==> src/rtl/conv_pkg.sv <==
// Shared definitions for the convolutional encoder output path: block sizes,
// merge FSM states and the 3-stream bit interleave.
package conv_pkg;

  localparam int unsigned SMALL_BYTES    = 132;
  localparam int unsigned LARGE_BYTES    = 768;
  localparam int unsigned CNT_W          = 10;
  localparam int unsigned META_LARGE_BIT = 0;

  typedef enum logic [2:0] {
    ST_IDLE,
    ST_META_RD,
    ST_META_LAT,
    ST_FETCH,
    ST_LATCH,
    ST_EMIT0,
    ST_EMIT1,
    ST_EMIT2
  } merge_state_t;

  // Restore codeword order: bit i of each stream lands at 3i, 3i+1, 3i+2.
  function automatic logic [23:0] interleave3(input logic [7:0] d0,
                                              input logic [7:0] d1,
                                              input logic [7:0] d2);
    logic [23:0] w;
    w = '0;
    for (int i = 0; i < 8; i++) begin
      w[3*i]   = d0[i];
      w[3*i+1] = d1[i];
      w[3*i+2] = d2[i];
    end
    return w;
  endfunction

endpackage

==> src/rtl/conv_stream_merge.sv <==
// Pops one byte from each of the three encoder stream FIFOs per group and emits
// them as three bit-interleaved bytes on a framed valid/ready stream.
module conv_stream_merge
  import conv_pkg::*;
(
  input  logic       clk,
  input  logic       reset,
  input  logic [7:0] meta_data,
  input  logic       meta_empty,
  output logic       meta_rdreq,
  input  logic [7:0] fifo0_data,
  input  logic [7:0] fifo1_data,
  input  logic [7:0] fifo2_data,
  input  logic       fifo0_empty,
  input  logic       fifo1_empty,
  input  logic       fifo2_empty,
  output logic       fifo_rdreq,
  output logic [7:0] out_data,
  output logic       out_valid,
  input  logic       out_ready,
  output logic       out_sop,
  output logic       out_eop,
  output logic       busy,
  output logic       blk_done
);

  merge_state_t     r_state;
  logic [CNT_W-1:0] r_cnt;
  logic             r_large;
  logic [15:0]      r_word_hi;
  logic [7:0]       r_data;
  logic             r_valid;
  logic             r_sop;
  logic             r_eop;
  logic             r_meta_rdreq;
  logic             r_busy;
  logic             r_blk_done;

  logic             w_fetch;
  logic             w_accept;
  logic             w_last;
  logic [23:0]      w_word;
  logic             w_unused_meta;

  // Pop only in the same cycle that all three streams show data.
  assign w_fetch  = (r_state == ST_FETCH) && !fifo0_empty && !fifo1_empty && !fifo2_empty;
  assign w_accept = r_valid && out_ready;
  assign w_last   = r_large ? (r_cnt == CNT_W'(LARGE_BYTES - 1))
                            : (r_cnt == CNT_W'(SMALL_BYTES - 1));
  assign w_word   = interleave3(fifo0_data, fifo1_data, fifo2_data);
  assign w_unused_meta = ^meta_data[7:1];

  always_ff @(posedge clk) begin
    if (reset) begin
      r_state      <= ST_IDLE;
      r_cnt        <= '0;
      r_large      <= 1'b0;
      r_word_hi    <= '0;
      r_data       <= '0;
      r_valid      <= 1'b0;
      r_sop        <= 1'b0;
      r_eop        <= 1'b0;
      r_meta_rdreq <= 1'b0;
      r_busy       <= 1'b0;
      r_blk_done   <= 1'b0;
    end else begin
      r_meta_rdreq <= 1'b0;
      r_blk_done   <= 1'b0;
      case (r_state)
        ST_IDLE: begin
          if (!meta_empty) begin
            r_state      <= ST_META_RD;
            r_meta_rdreq <= 1'b1;
            r_busy       <= 1'b1;
          end
        end
        ST_META_RD: r_state <= ST_META_LAT;
        ST_META_LAT: begin
          r_large <= meta_data[META_LARGE_BIT];
          r_cnt   <= '0;
          r_state <= ST_FETCH;
        end
        ST_FETCH: begin
          if (w_fetch) r_state <= ST_LATCH;
        end
        // Stream bytes are valid this cycle; first output byte goes straight out.
        ST_LATCH: begin
          r_word_hi <= w_word[23:8];
          r_data    <= w_word[7:0];
          r_valid   <= 1'b1;
          r_sop     <= (r_cnt == '0);
          r_state   <= ST_EMIT0;
        end
        ST_EMIT0: begin
          if (w_accept) begin
            r_data  <= r_word_hi[7:0];
            r_sop   <= 1'b0;
            r_state <= ST_EMIT1;
          end
        end
        ST_EMIT1: begin
          if (w_accept) begin
            r_data  <= r_word_hi[15:8];
            r_eop   <= w_last;
            r_state <= ST_EMIT2;
          end
        end
        ST_EMIT2: begin
          if (w_accept) begin
            r_valid <= 1'b0;
            r_eop   <= 1'b0;
            if (w_last) begin
              r_state    <= ST_IDLE;
              r_busy     <= 1'b0;
              r_blk_done <= 1'b1;
            end else begin
              r_cnt   <= r_cnt + CNT_W'(1);
              r_state <= ST_FETCH;
            end
          end
        end
        default: r_state <= ST_IDLE;
      endcase
    end
  end

  assign meta_rdreq = r_meta_rdreq;
  assign fifo_rdreq = w_fetch;
  assign out_data   = r_data;
  assign out_valid  = r_valid;
  assign out_sop    = r_sop;
  assign out_eop    = r_eop;
  assign busy       = r_busy;
  assign blk_done   = r_blk_done;

endmodule

==> config.mk <==
export PLATFORM = ihp-sg13g2
export DESIGN_NAME = conv_stream_merge
export DESIGN_NICKNAME = d
export VERILOG_FILES = /design/src/rtl/conv_pkg.sv /design/src/rtl/conv_stream_merge.sv
export SDC_FILE = /design/constraint.sdc
export NUM_CORES = 1
export LEC_CHECK = 0
export ABC_AREA = 1
export BUFFER_PORTS_ARGS = -buffer_cell sg13g2_buf_2
export CAP_MARGIN = 20
export CORE_ASPECT_RATIO = 0.6
export CORE_MARGIN = 25
export CORE_UTILIZATION = 37
export DETAILED_ROUTE_END_ITERATION = 12
export PLACE_DENSITY = 0.69
export SETUP_SLACK_MARGIN = 0.4
export SLEW_MARGIN = 15
export SYNTH_ARGS = -nofsm -noshare
export SYNTH_HDL_FRONTEND = slang
export SYNTH_SLANG_ARGS = --single-unit
==> constraint.sdc <==
create_clock -name clk -period 1.77 [get_ports clk]
set_clock_uncertainty 0.1 [all_clocks]
set_input_delay 0 -clock clk [delete_from_list [all_inputs] [get_ports clk]]
set_output_delay 0 -clock clk [all_outputs]
set_load 0.01 [all_outputs]
# After elaboration in Yosys (flattened, before gate mapping)
# Index checks and enable logic that the tools add are counted.
# totals
romBits	0
mem_bits_rw	0
register_bits	44
latch_bits	0
in_bits	39
n_memories	0
word_cells	80
# op_classes
reduce_logical	24
add_sub_neg	1
eq_ne	16
shift	0
div	0
bitwise	3
order_cmp	0
mux	25
multipliers	0
# op_table
op	n
one-hot mux 3 bit (8 select lines)	1
one-hot mux 8 bit (3 select lines)	1
two-way mux 10 bit	2
one-hot mux 10 bit (2 select lines)	1
two-way mux 8 bit	2
two-way mux 3 bit	5
inequality test 2 bit, second input constant	7
equality test 3 bit, second input constant	4
adder 10 x 1 -> 10 bit, second input constant	1
equality test 10 bit, second input constant	1
equality test 10 x 8 -> 1 bit, second input constant	1
logical NOT 10 bit	1
nonzero test 2 bit	5
AND reduction 3 bit	3
two-way mux 1 bit	8
one-hot mux 1 bit (2 select lines)	4
equality test 3 x 2 -> 1 bit, second input constant	2
AND reduction 5 bit	1
logical AND 1 bit	4
AND reduction 2 bit	2
AND reduction 4 bit	1
equality test 3 x 1 -> 1 bit, second input constant	1
logical NOT 1 bit	3
logical NOT 3 bit	1
5 further kinds	7

# Depth between registers and ports, before layout
# Gate-level depths: netlist of run 1.
# logic_depth
depth_word	6
depth_mapped	11
ltp_nobuf	11

# Least setup slack after synthesis of run 1
# Ideal clock, no wire load.
# synth_timing
path_type	reg2reg
startpoint	reg r_state[0]
endpoint	reg r_state[0]
slack_ns	0.630
required_time_ns	1.546
t_arrival_ns	0.916
stages_incl_launch_ff	11
synth_period_minus_slack_ns	1.140
path_buffers	1
path_cell_list	dfrbpq_1 > buf_16 > inv_8 > nor2_2 > inv_4 > nor2_2 > a21oi_2 > o21ai_1 > nor2b_2 > and2_1 > a21oi_1
# synth_between
elab_chain_len	6
# synth_lines
item	line_no	rtl
start: declaration	conv_stream_merge.sv:27	merge_state_t r_state;
start signal: assignment	conv_stream_merge.sv:55	r_state <= ST_IDLE;
start signal: assignment	conv_stream_merge.sv:72	r_state <= ST_META_RD;
start signal: assignment	conv_stream_merge.sv:77	ST_META_RD: r_state <= ST_META_LAT;
equality test 3 x 2 -> 1 bit	conv_stream_merge.sv:46, conv_stream_merge.sv:69	
logical AND 1 bit (3 in series)	conv_stream_merge.sv:46	assign w_fetch = (r_state == ST_FETCH) && !fifo0_empty && !fifo1_empty && !fifo2_empty;
inequality test 2 bit (no line)	--	
AND reduction 5 bit (no line)	--	
# Several ways; a longest one is shown, not always the timed one.
# A chain may end at the register's enable or synchronous reset.

# Worst setup path after layout of run 1
# layout_timing
startpoint	reg r_cnt[3]
endpoint	reg r_cnt[8]
# layout_between
elab_chain_len	4
# layout_lines
item	line_no	rtl
start: declaration	conv_stream_merge.sv:28	logic [CNT_W-1:0] r_cnt;
start signal: assignment	conv_stream_merge.sv:117	r_cnt <= r_cnt + CNT_W'(1);
adder 10 x 1 -> 10 bit (tied with other cells)	conv_stream_merge.sv:117	
two-way mux 10 bit or two-way mux 1 bit (tied branches)	conv_stream_merge.sv:112, conv_stream_merge.sv:48	
two-way mux 10 bit or inequality test 2 bit (tied branches)	--	
one-hot mux 10 bit (2 select lines) or AND reduction 3 bit (tied branches)	--	
# Several ways; a longest one is shown, not always the timed one. The select of a mux whose other input is x is not followed.

==> flow_metrics.env, run 1 <==
export IMPL_outcome="completed"
export IMPL_ys_seq_area_share_pct=50.06
export IMPL_power_density_nw_per_um2=419.3
export IMPL_max_stage_delay_ns=0.21
export IMPL_cp_startpoint="r_cnt[3]"
export IMPL_cts_buffers=9
export IMPL_cp_data_arrival_time_ns=1.22
export IMPL_regArea_um2=2165
export IMPL_grt_max_degree=9
export IMPL_fin_crit_sh_pct=71.11
export IMPL_dr_first_iter_drc_count=105
export IMPL_wl_metal3_um=4533
export IMPL_p_int_w=0.001984
export IMPL_hold_ws_ns=0.01546
export IMPL_cp_slowest_cell="dfrbpq_2"
export IMPL_leakagePower_nw=352.5
export IMPL_synth_area_um2=4306
export IMPL_wl_metal4_um=182
export IMPL_detail_route_first_pass_iterations=4
export IMPL_power_frac_comb_pct=14.3
export IMPL_cts_tree="built"
export IMPL_num_tap_cells=0
export IMPL_p_sw_w=0.0004886
export IMPL_clock_sinks=44
export IMPL_swShare_pct=19.76
export IMPL_die_w_um=189.3
export IMPL_initial_core_util_pct=39.10
export IMPL_io_buffers=46
export IMPL_cts_root_buffer="buf_8"
export IMPL_num_vias=2310
export IMPL_worst_pin_slew_ns=0.2946
export IMPL_yosysTopAreaCell="dfrbpq_1"
export IMPL_drive_gt1_share_pct=20.41
export IMPL_area_delta_synth_final_pct=37.00
export IMPL_clkTransAtPathRegs_ns=0.03
export IMPL_remaining_drc_errors=0
export IMPL_fin_nets=478
export IMPL_wl_metal2_um=4550
export IMPL_track_usage_pct=4.949
export IMPL_crit_buf_inv=1
export IMPL_setup_viol=0
export IMPL_dpl_hpwl_um=7186
export IMPL_drv_fanout=0
export IMPL_finalHoldViolations=0
export IMPL_ys_ff_latch=44
export IMPL_grt_pass1_wl_um=14140
export IMPL_synth_top_area_share_pct=50.06
export IMPL_die_area_um2=25280
export IMPL_diodes=0
export IMPL_reg2reg_from="r_cnt[3]"
export IMPL_min_delay_start="fifo2_empty"
export IMPL_multi_input_area_um2=1805
export IMPL_clock_latency_ns=0.18
export IMPL_die_h_um=133.6
export IMPL_cp_required_ns=1.73
export IMPL_hold_path_class="input pin to register"
export IMPL_row_count=21
export IMPL_fillers=633
export IMPL_grt_pass1_vias=2329
export IMPL_io_pins=54
export IMPL_sequentialPowerShare_pct=59.5
export IMPL_cts_buffer_depth=2
export IMPL_clkPwrFrac_pct=26.1
export IMPL_syn_avg_cell_area_um2=14.69
export IMPL_min_period_ns=1.259
export IMPL_grt_remaining_overflow=0
export IMPL_ir_drop_mv=10.82
export IMPL_drv_cap=0
export IMPL_crit_chain="nand2_1, nor2b_1, nand3_1, nand2_1, nand2_2, nand2_2, nand2_2, buf_1, nand3_1, nand2_1, nor2_1"
export IMPL_globalplace_congestion=0.5061
export IMPL_drtAntennaViolNets=0
export IMPL_tns_ns=0
export IMPL_post_drt_wl_per_cell_um=21.05
export IMPL_yosys_top_cells_area="dfrbpq_1 50%, a21oi_1 8.4%, o21ai_1 5.7%"
export IMPL_yosysWarningCount=1
export IMPL_coreArea_um2=11010
export IMPL_slew_headroom_pct=88.25
export IMPL_cts_htree_levels=3
export IMPL_syn_inst=293
export IMPL_endpoint_kind="register"
export IMPL_synth_cell_type_count=29
export IMPL_rsz0062_at_grt="false"
export IMPL_via_per_inst=5.238
export IMPL_criticalPathCategory="register to register"
export IMPL_startpoint_type="register"
export IMPL_antenna_found_initial=0
export IMPL_cp_max_fo=6
export IMPL_final_max_slew_viol_count=0
export IMPL_max_freq_ghz=0.7945
export IMPL_critPathTopFamily="simple AND/OR/NAND/NOR gates"
export IMPL_totalWireLength_um=9283
-- logic make-up (layout without fill, tap and decap cells) --
kind of cell | after synthesis | after routing | share of synthesized area [%]
buffers and inverters | 50 | 155 | 8.176
AOI/OAI and AO/OA | 77 | 77 | 17.23
DFF | 44 | 44 | 50.06
and+or+nand+nor | 121 | 121 | 24.36
other | 1 | 44 | 0.1686
-- synth_stat cells, drive strengths merged --
master	number
a21oi	42
a221oi	5
a22oi	3
and2	1
buf	8
dfrbpq	44
inv	42
nand2	35
nand2b	6
nand3	17
nand3b	1
nand4	1
nor2	35
nor2b	10
nor3	12
nor4	2
o21ai	27
or3	1
tiehi	1
-- layout make-up --
| cell class | instances | area share (%) |
|---|---|---|
| sequential | 44 | 36.70 |
| multi-input combinational | 198 | 30.61 |
| timing repair buffer | 100 | 18.92 |
| tie | 44 | 5.414 |
| inverter | 42 | 4.399 |
| clock buffer | 9 | 3.599 |
| clock inverter | 4 | 0.3691 |
-- layout by cell type (no fill, tap or decap) --
cell           synthesis  routed
a21oi_1               40      40
a21oi_2                2       2
a221oi_1               5       5
a22oi_1                3       3
and2_1                 1       1
buf_1                  7      18
buf_2                  0      49
buf_4                  0       3
buf_8                  0      10
dfrbpq_1              44      39
dfrbpq_2               0       5
dlygate4sd3_1          0      29
inv_1                 37      41
inv_2                  2       1
inv_4                  2       3
inv_8                  1       1
nand2_1               30      30
nand2_2                5       5
nand2b_1               6       6
nand3_1               17      17
nand3b_1               1       1
nand4_1                1       1
nor2_1                30      30
nor2_2                 5       5
nor2b_1                9       9
nor2b_2                1       1
nor3_1                10       8
nor3_2                 2       4
nor4_1                 1       1
nor4_2                 1       1
o21ai_1               27      27
or3_1                  1       1
tiehi                  1      44
-- through the flow --
stage | setup slack (ns) | instance area [µm²] | util [%] | total power [W] | instances
CTS | 0.4163 | 5761 | 52.32 | 0.002453 | 431
global route | 0.4103 | 5899 | 53.57 | 0.002560 | 441
detailed placement | 0.3753 | 5049 | 45.86 | 0.001761 | 389
floorplan | 0.6304 | 4618 | - | 0.001693 | 336
global placement | 0.4140 | 5049 | 45.86 | 0.001753 | 389
finish | 0.5113 | 5899 | 53.57 | 0.002473 | 441
-- registers in the layout (all words and copies together) (netlist names), 3 cells and up --
| register | count |
|---|---|
| r_cnt | 10 |
| r_word_hi | 16 |
| out_data | 8 |
| r_state | 3 |
-- path summary, 6_finish.rpt --
check | to | slack (ns) | depth (start not counted)
max | r_cnt[8] | 0.51 | 11
min | r_state[2] | 0.02 | 5
max reg2reg | r_cnt[8] | 0.51 | 11
min reg2reg | r_word_hi[1] | 0.19 | 2
-- timing repair --
| action | in CTS | in global routing |
|---|---|---|
| setup endpoints to repair | 8 | 26 |
| pin swaps | 0 | 5 |
| setup buffers | 0 | 10 |
| resized for setup | 2 | 14 |
| endpoints found under the hold margin | 33 | 0 |
| hold buffers | 29 | 0 |
| gates cloned | 0 | 0 |
-- per-layer routing --
layer   vias to the layer above  GRT usage (%)  share of wire (%)
Metal1                     1256              -                  -
Metal5                        -              0               0.18
Metal2                     1013          10.86                 49
Metal3                       39          9.101                 49
Metal4                        2              0                2.0
-- power by group through the flow --
stage | sequential [W] | combinational (W) | clock (W)
4_1_cts | 0.00147 | 0.000325 | 0.000662
3_5_place_dp | 0.00148 | 0.000282 | 0
5_1_grt | 0.00148 | 0.000393 | 0.000689
3_3_place_gp | 0.00148 | 0.000276 | 0
2_1_floorplan | 0.00147 | 0.000221 | 0
6_report | 0.00147 | 0.000355 | 0.000647
-- worst register-to-register path: stages, from the launching register on --
cell	delay, ns
dfrbpq_2	0.21
nand2_1	0.08
nor2b_1	0.07
nand3_1	0.08
nand2_1	0.09
nand2_2	0.08
nand2_2	0.07
nand2_2	0.10
buf_1	0.12
nand3_1	0.04
nand2_1	0.05
nor2_1	0.06
(Power assumes the default switching activity.)
==> run 2: changes to the inputs <==
==> constraint.sdc (replaced) <==
create_clock -name clk -period 1.25 [get_ports clk]
set_clock_uncertainty 0.1 [all_clocks]
set_input_delay 0 -clock clk [delete_from_list [all_inputs] [get_ports clk]]
set_output_delay 0 -clock clk [all_outputs]
set_load 0.01 [all_outputs]
==> run 2 against run 1 <==
The run now ends with negative hold slack unresolved. Register-to-register slack worse by 0.50 ns. Wire length increased by 16%. Power grew 47%. Global-route usage is 0.55 points higher. Count of clock-buffer cells in the layout up 2. Final cell count rose by 12%. Via count rose by 12%. Clock power grew 45%. Utilization is 7.2 points higher. Setup slack lost 0.50 ns.
==> flow_metrics.env, run 2 (synthesis results as in run 1) <==
export IMPL_cts_root_buffer="buf_8"
export IMPL_min_period_ns=1.243
export IMPL_final_cells=492
export IMPL_cp_slowest_cell="dfrbpq_2"
export IMPL_top_register="r_word_hi"
export IMPL_max_stage_delay_ns=0.22
export IMPL_setup_ws_ns=0.007085
export IMPL_area_delta_synth_final_pct=55.42
export IMPL_globalplace_congestion=0.5116
export IMPL_endpoint_kind="register"
export IMPL_track_usage_pct=5.502
export IMPL_cts_buffer_depth=2
export IMPL_clock_latency_ns=0.17
export IMPL_worst_pin_slew_ns=0.2265
export IMPL_finalHoldViolations=1
export IMPL_post_drt_wl_per_cell_um=21.96
export IMPL_slew_headroom_pct=90.97
export IMPL_drtAntennaViolNets=0
export IMPL_io_pins=54
export IMPL_clock_sinks=44
export IMPL_largest_reg_flops=16
export IMPL_startpoint_type="register"
export IMPL_setup_viol=0
export IMPL_tns_ns=0
export IMPL_fin_crit_sh_pct=99.43
export IMPL_swShare_pct=20.37
export IMPL_criticalPathCategory="register to register"
export IMPL_cp_data_arrival_time_ns=1.20
export IMPL_final_max_slew_viol_count=0
export IMPL_detail_route_first_pass_iterations=4
export IMPL_drive_gt1_share_pct=29.67
export IMPL_grt_pass1_wl_um=15770
export IMPL_initial_core_util_pct=39.10
export IMPL_grt_remaining_overflow=0
export IMPL_crit_chain="nand2_2, nor2_2, buf_2, nand2_2, buf_1, a21oi_2, nand2_1, nand2_1, nor2_1"
export IMPL_dp_slack_ns=0.008730
export IMPL_final_common_cell="buf_2"
export IMPL_die_w_um=189.3
export IMPL_rrSetupSlack_ns=0.007
export IMPL_sequentialPowerShare_pct=58.0
export IMPL_violations="negative hold slack"
export IMPL_grt_pass1_vias=2522
export IMPL_cts_tree="built"
export IMPL_dp_cells=402
export IMPL_num_tap_cells=0
export IMPL_p_sw_w=0.0007400
export IMPL_max_freq_ghz=0.8046
export IMPL_p_int_w=0.002893
export IMPL_power_density_nw_per_um2=542.9
export IMPL_die_area_um2=25280
export IMPL_cp_max_fo=6
export IMPL_power_frac_comb_pct=16.2
export IMPL_dpl_hpwl_um=7310
export IMPL_die_h_um=133.6
export IMPL_dr_first_iter_drc_count=171
export IMPL_ir_drop_mv=10.49
export IMPL_via_per_inst=5.250
export IMPL_antenna_found_initial=0
export IMPL_fin_nets=527
export IMPL_io_buffers=46
export IMPL_clkTransAtPathRegs_ns=0.03
export IMPL_coreArea_um2=11010
export IMPL_cp_required_ns=1.21
export IMPL_rsz0062_at_grt="true"
export IMPL_grt_max_degree=9
export IMPL_leakagePower_nw=320.1
export IMPL_outcome="finished with violations"
export IMPL_final_util_pct=60.77
export IMPL_postCtsHoldBufs=28
export IMPL_drv_fanout=0
export IMPL_clkPwrFrac_pct=25.8
export IMPL_finalPower_w=0.003633
export IMPL_cts_htree_levels=3
export IMPL_row_count=21
export IMPL_diodes=0
export IMPL_hold_ws_ns=-0.06878
export IMPL_final_cell_mix="55 x buf_2, 47 x buf_1, 44 x tiehi"
export IMPL_totalWireLength_um=10800
export IMPL_drv_cap=0
export IMPL_cts_buffers=9
export IMPL_num_vias=2583
export IMPL_hold_path_class="input pin to register"
export IMPL_remaining_drc_errors=0
[run 2: cell types whose count changed in the layout (fill, tap and decap cells not counted), sizes merged]
cell / delta
dlygate4sd3: -1
buf: +52
[run 2: stage by stage]
| step | area, µm² | hold slack [ns] |
|---|---|---|
| floorplan | 4692 | -0.04732 |
| global placement | 5209 | 0.05714 |
| detailed placement | 5209 | 0.05575 |
| CTS | 6379 | -0.07652 |
| global route | 6692 | -0.08311 |
| finish | 6692 | -0.06878 |
[run 2: layer usage]
| metal | track usage (%) | vias to the layer above | wire, µm |
|---|---|---|---|
| Metal1 | - | 1358 | - |
| Metal2 | 12.93 | 1150 | 5532 |
| Metal3 | 9.468 | 75 | 4869 |
| Metal4 | 0 | 0 | 401 |
| Metal5 | 0 | - | 0 |
[run 2: power by group through the flow]
stage                     clock network, W  logic, W  registers, W
after global placement                   0  0.000385       0.00212
after CTS                         0.000961  0.000530       0.00210
after detailed placement                 0  0.000391       0.00212
final                             0.000937  0.000589       0.00211
after global routing               0.00102  0.000647       0.00211
after floorplan                          0  0.000318       0.00209
[run 2: layout make-up]
class / count / area, µm²
flip-flops and latches: 44 / 2175
repair buffers: 149 / 1755
clock buffers: 11 / 226.8
fillers: 576 / 4320
tie cells: 44 / 319.3
clock inverters: 4 / 21.77
inverters: 42 / 274.0
multi-input cells: 198 / 1920
[run 2: critical path: cells and delay by family, from the launching register on]
family	cells	cell delay, ns
simple gates	6	0.45
compound gates	1	0.15
buf+inv	2	0.22
flops	1	0.22
[run 2: path summary, 6_finish.rpt]
| path | start | end | cells past startpoint |
|---|---|---|---|
| hold / removal | out_ready | blk_done | 3 |
| setup / recovery | r_state[1] | r_cnt[0] | 9 |
| setup reg to reg | r_state[1] | r_cnt[0] | 9 |
| hold reg to reg | r_word_hi[14] | r_word_hi[14] | 2 |
[run 2: what timing repair did]
| item | CTS | global route |
|---|---|---|
| endpoints found under the setup margin | 44 | 45 |
| gates cloned | 0 | 0 |
| gates resized for setup | 31 | 32 |
| pin swaps | 15 | 18 |
| hold endpoints to repair | 32 | 1 |
| setup buffers | 35 | 12 |
==> run 3: changes to the inputs <==
--- a/config.mk
+++ b/config.mk
@@ -6,13 +6,13 @@
 export NUM_CORES = 1
 export LEC_CHECK = 0
 export ABC_AREA = 1
-export BUFFER_PORTS_ARGS = -buffer_cell sg13g2_buf_2
 export CAP_MARGIN = 20
 export CORE_ASPECT_RATIO = 0.6
 export CORE_MARGIN = 25
 export CORE_UTILIZATION = 37
 export DETAILED_ROUTE_END_ITERATION = 12
-export PLACE_DENSITY = 0.69
+export DONT_BUFFER_PORTS = 1
+export PLACE_DENSITY = 0.64
 export SETUP_SLACK_MARGIN = 0.4
 export SLEW_MARGIN = 15
 export SYNTH_ARGS = -nofsm -noshare
==> run 3 against run 2 <==
The flow finishes with violations (max-fanout violations). Combinational power rose by 1%. Critical endpoint is now r_cnt[9]. Power rose by 0.58%. Wire length fell by 0.33%. Final cell count fell by 11%. Sequential share of layout area rose by 3.1 points.
==> flow_metrics.env, run 3 (synthesis results as in run 1) <==
export IMPL_final_cells=437
export IMPL_die_w_um=189.3
export IMPL_largest_reg_flops=16
export IMPL_violations="max-fanout violations"
export IMPL_grt_remaining_overflow=0
export IMPL_antenna_found_initial=0
export IMPL_drv_cap=0
export IMPL_initial_core_util_pct=39.10
export IMPL_setup_viol=0
export IMPL_power_density_nw_per_um2=598.3
export IMPL_fillers=605
export IMPL_leakagePower_nw=346.8
export IMPL_num_vias=2383
export IMPL_cts_root_buffer="buf_8"
export IMPL_clkTransAtPathRegs_ns=0.03
export IMPL_post_drt_wl_per_cell_um=24.64
export IMPL_io_buffers=0
export IMPL_max_freq_ghz=0.8131
export IMPL_grt_pass1_wl_um=15670
export IMPL_hold_depth=4
export IMPL_fin_area_um2=6107
export IMPL_dp_slack_ns=0.006417
export IMPL_globalplace_congestion=0.5297
export IMPL_fin_nets=471
export IMPL_totalWireLength_um=10770
export IMPL_hold_path_class="input pin to register"
export IMPL_dr_first_iter_drc_count=165
export IMPL_cp_data_arrival_time_ns=1.18
export IMPL_dpl_hpwl_um=7328
export IMPL_remaining_drc_errors=0
export IMPL_die_area_um2=25280
export IMPL_fin_crit_sh_pct=98.39
export IMPL_clock_latency_ns=0.17
export IMPL_regArea_um2=2175
export IMPL_dp_cells=351
export IMPL_final_cell_mix="44 x tiehi, 41 x buf_1, 37 x inv_1"
export IMPL_outcome="finished with violations"
export IMPL_hold_ws_ns=0.04247
export IMPL_criticalPathCategory="register to register"
export IMPL_min_delay_start="reset"
export IMPL_io_pins=54
export IMPL_min_period_ns=1.230
export IMPL_coreArea_um2=11010
export IMPL_diodes=0
export IMPL_num_tap_cells=0
export IMPL_ir_drop_mv=8.729
export IMPL_endpoint_kind="register"
export IMPL_slew_headroom_pct=85.01
export IMPL_multi_input_area_um2=1961
export IMPL_grt_max_degree=16
export IMPL_via_per_inst=5.453
export IMPL_cts_buffer_depth=2
export IMPL_final_max_slew_viol_count=0
export IMPL_cp_required_ns=1.20
export IMPL_die_h_um=133.6
export IMPL_area_delta_synth_final_pct=41.85
export IMPL_row_count=21
export IMPL_drive_gt1_share_pct=24.49
export IMPL_grt_pass1_vias=2421
export IMPL_drtAntennaViolNets=0
export IMPL_r2r_cells=9
export IMPL_drv_fanout=1
export IMPL_place_area_um2=4772
export IMPL_final_util_pct=55.46
export IMPL_track_usage_pct=5.494
export IMPL_worst_pin_slew_ns=0.3759
export IMPL_cts_htree_levels=3
export IMPL_reg2reg_from="r_state[2]"
export IMPL_clock_sinks=44
export IMPL_setup_ws_ns=0.02007
export IMPL_startpoint_type="register"
export IMPL_rsz0062_at_grt="true"
export IMPL_whs_endpoint="r_word_hi[2]"
export IMPL_cp_max_fo=7
export IMPL_finalHoldViolations=0
export IMPL_cts_buffers=9
export IMPL_rrSetupSlack_ns=0.02
export IMPL_top_register="r_word_hi"
export IMPL_cts_tree="built"
export IMPL_r2r_end="r_cnt[9]"
export IMPL_detail_route_first_pass_iterations=4
export IMPL_final_common_cell="tiehi"
-- run 3: changes by cell type in the layout (fill, tap and decap cells not counted), moves of 3 or more --
cell	change
nand2_2	+6
nor3_2	-3
a21oi_1	-5
nor3_1	+3
buf_1	-6
nor2_2	+4
buf_2	-41
buf_8	-7
nand2_1	-6
nor2_1	-4
a21oi_2	+5
-- run 3: layout make-up --
type | count | area share (%)
Sequential cell | 44 | 35.62
Multi-Input combinational cell | 198 | 32.12
Timing Repair Buffer | 93 | 18.42
Tie cell | 44 | 5.229
Inverter | 42 | 4.427
Clock buffer | 12 | 3.832
Clock inverter | 4 | 0.3565
-- run 3: layer usage --
layer / track usage (%) / up-vias / routed length (µm)
Metal1: - / 1249 / -
Metal2: 12.25 / 1062 / 5334
Metal3: 9.902 / 72 / 5122
Metal4: 0.07134 / 0 / 310
Metal5: 0 / - / 0
-- run 3: worst max-delay path by stage --
stage	from	endpoint	slack (ns)	cells after the start
after floorplan	r_state[0]	r_state[0]	0.14	10
after global placement	r_state[1]	r_state[0]	0.03	9
after detailed placement	r_state[1]	r_state[0]	0.006	9
after CTS	r_state[0]	out_data[6]	0.07	7
after global routing	r_state[0]	out_sop	-0.05	8
final	r_state[2]	r_cnt[9]	0.02	9
-- run 3: timing repair --
item,4_1_cts,5_1_grt
endpoints found under the hold margin,41,15
setup buffers,26,14
pin swaps,23,18
hold buffers,26,4
resized for setup,28,32
setup endpoints to repair,44,44
-- run 3: power by group --
part	switching [W]	total (W)	internal, W
clock	0.000388	0.000954	0.000566
sequential	0.0000683	0.00210	0.00204
combinational	0.000305	0.000596	0.000291
total	0.000762	0.00365	0.00289
-- run 3: worst max-delay path, cell delays in order, from the launching register on --
cell,delay [ns]
dfrbpq_2,0.21
nand2_2,0.08
nor2_2,0.11
buf_2,0.13
nand2_2,0.08
nand2_2,0.06
nand2_2,0.14
nor2b_1,0.10
nor2b_1,0.05
nor2_1,0.05
-- run 3: per-stage QoR --
step | setup TNS [ns] | power [W]
floorplan | 0 | 0.002412
global placement | 0 | 0.002462
detailed placement | 0 | 0.002469
CTS | 0 | 0.003550
global route | -0.5876 | 0.003808
finish | 0 | 0.003654
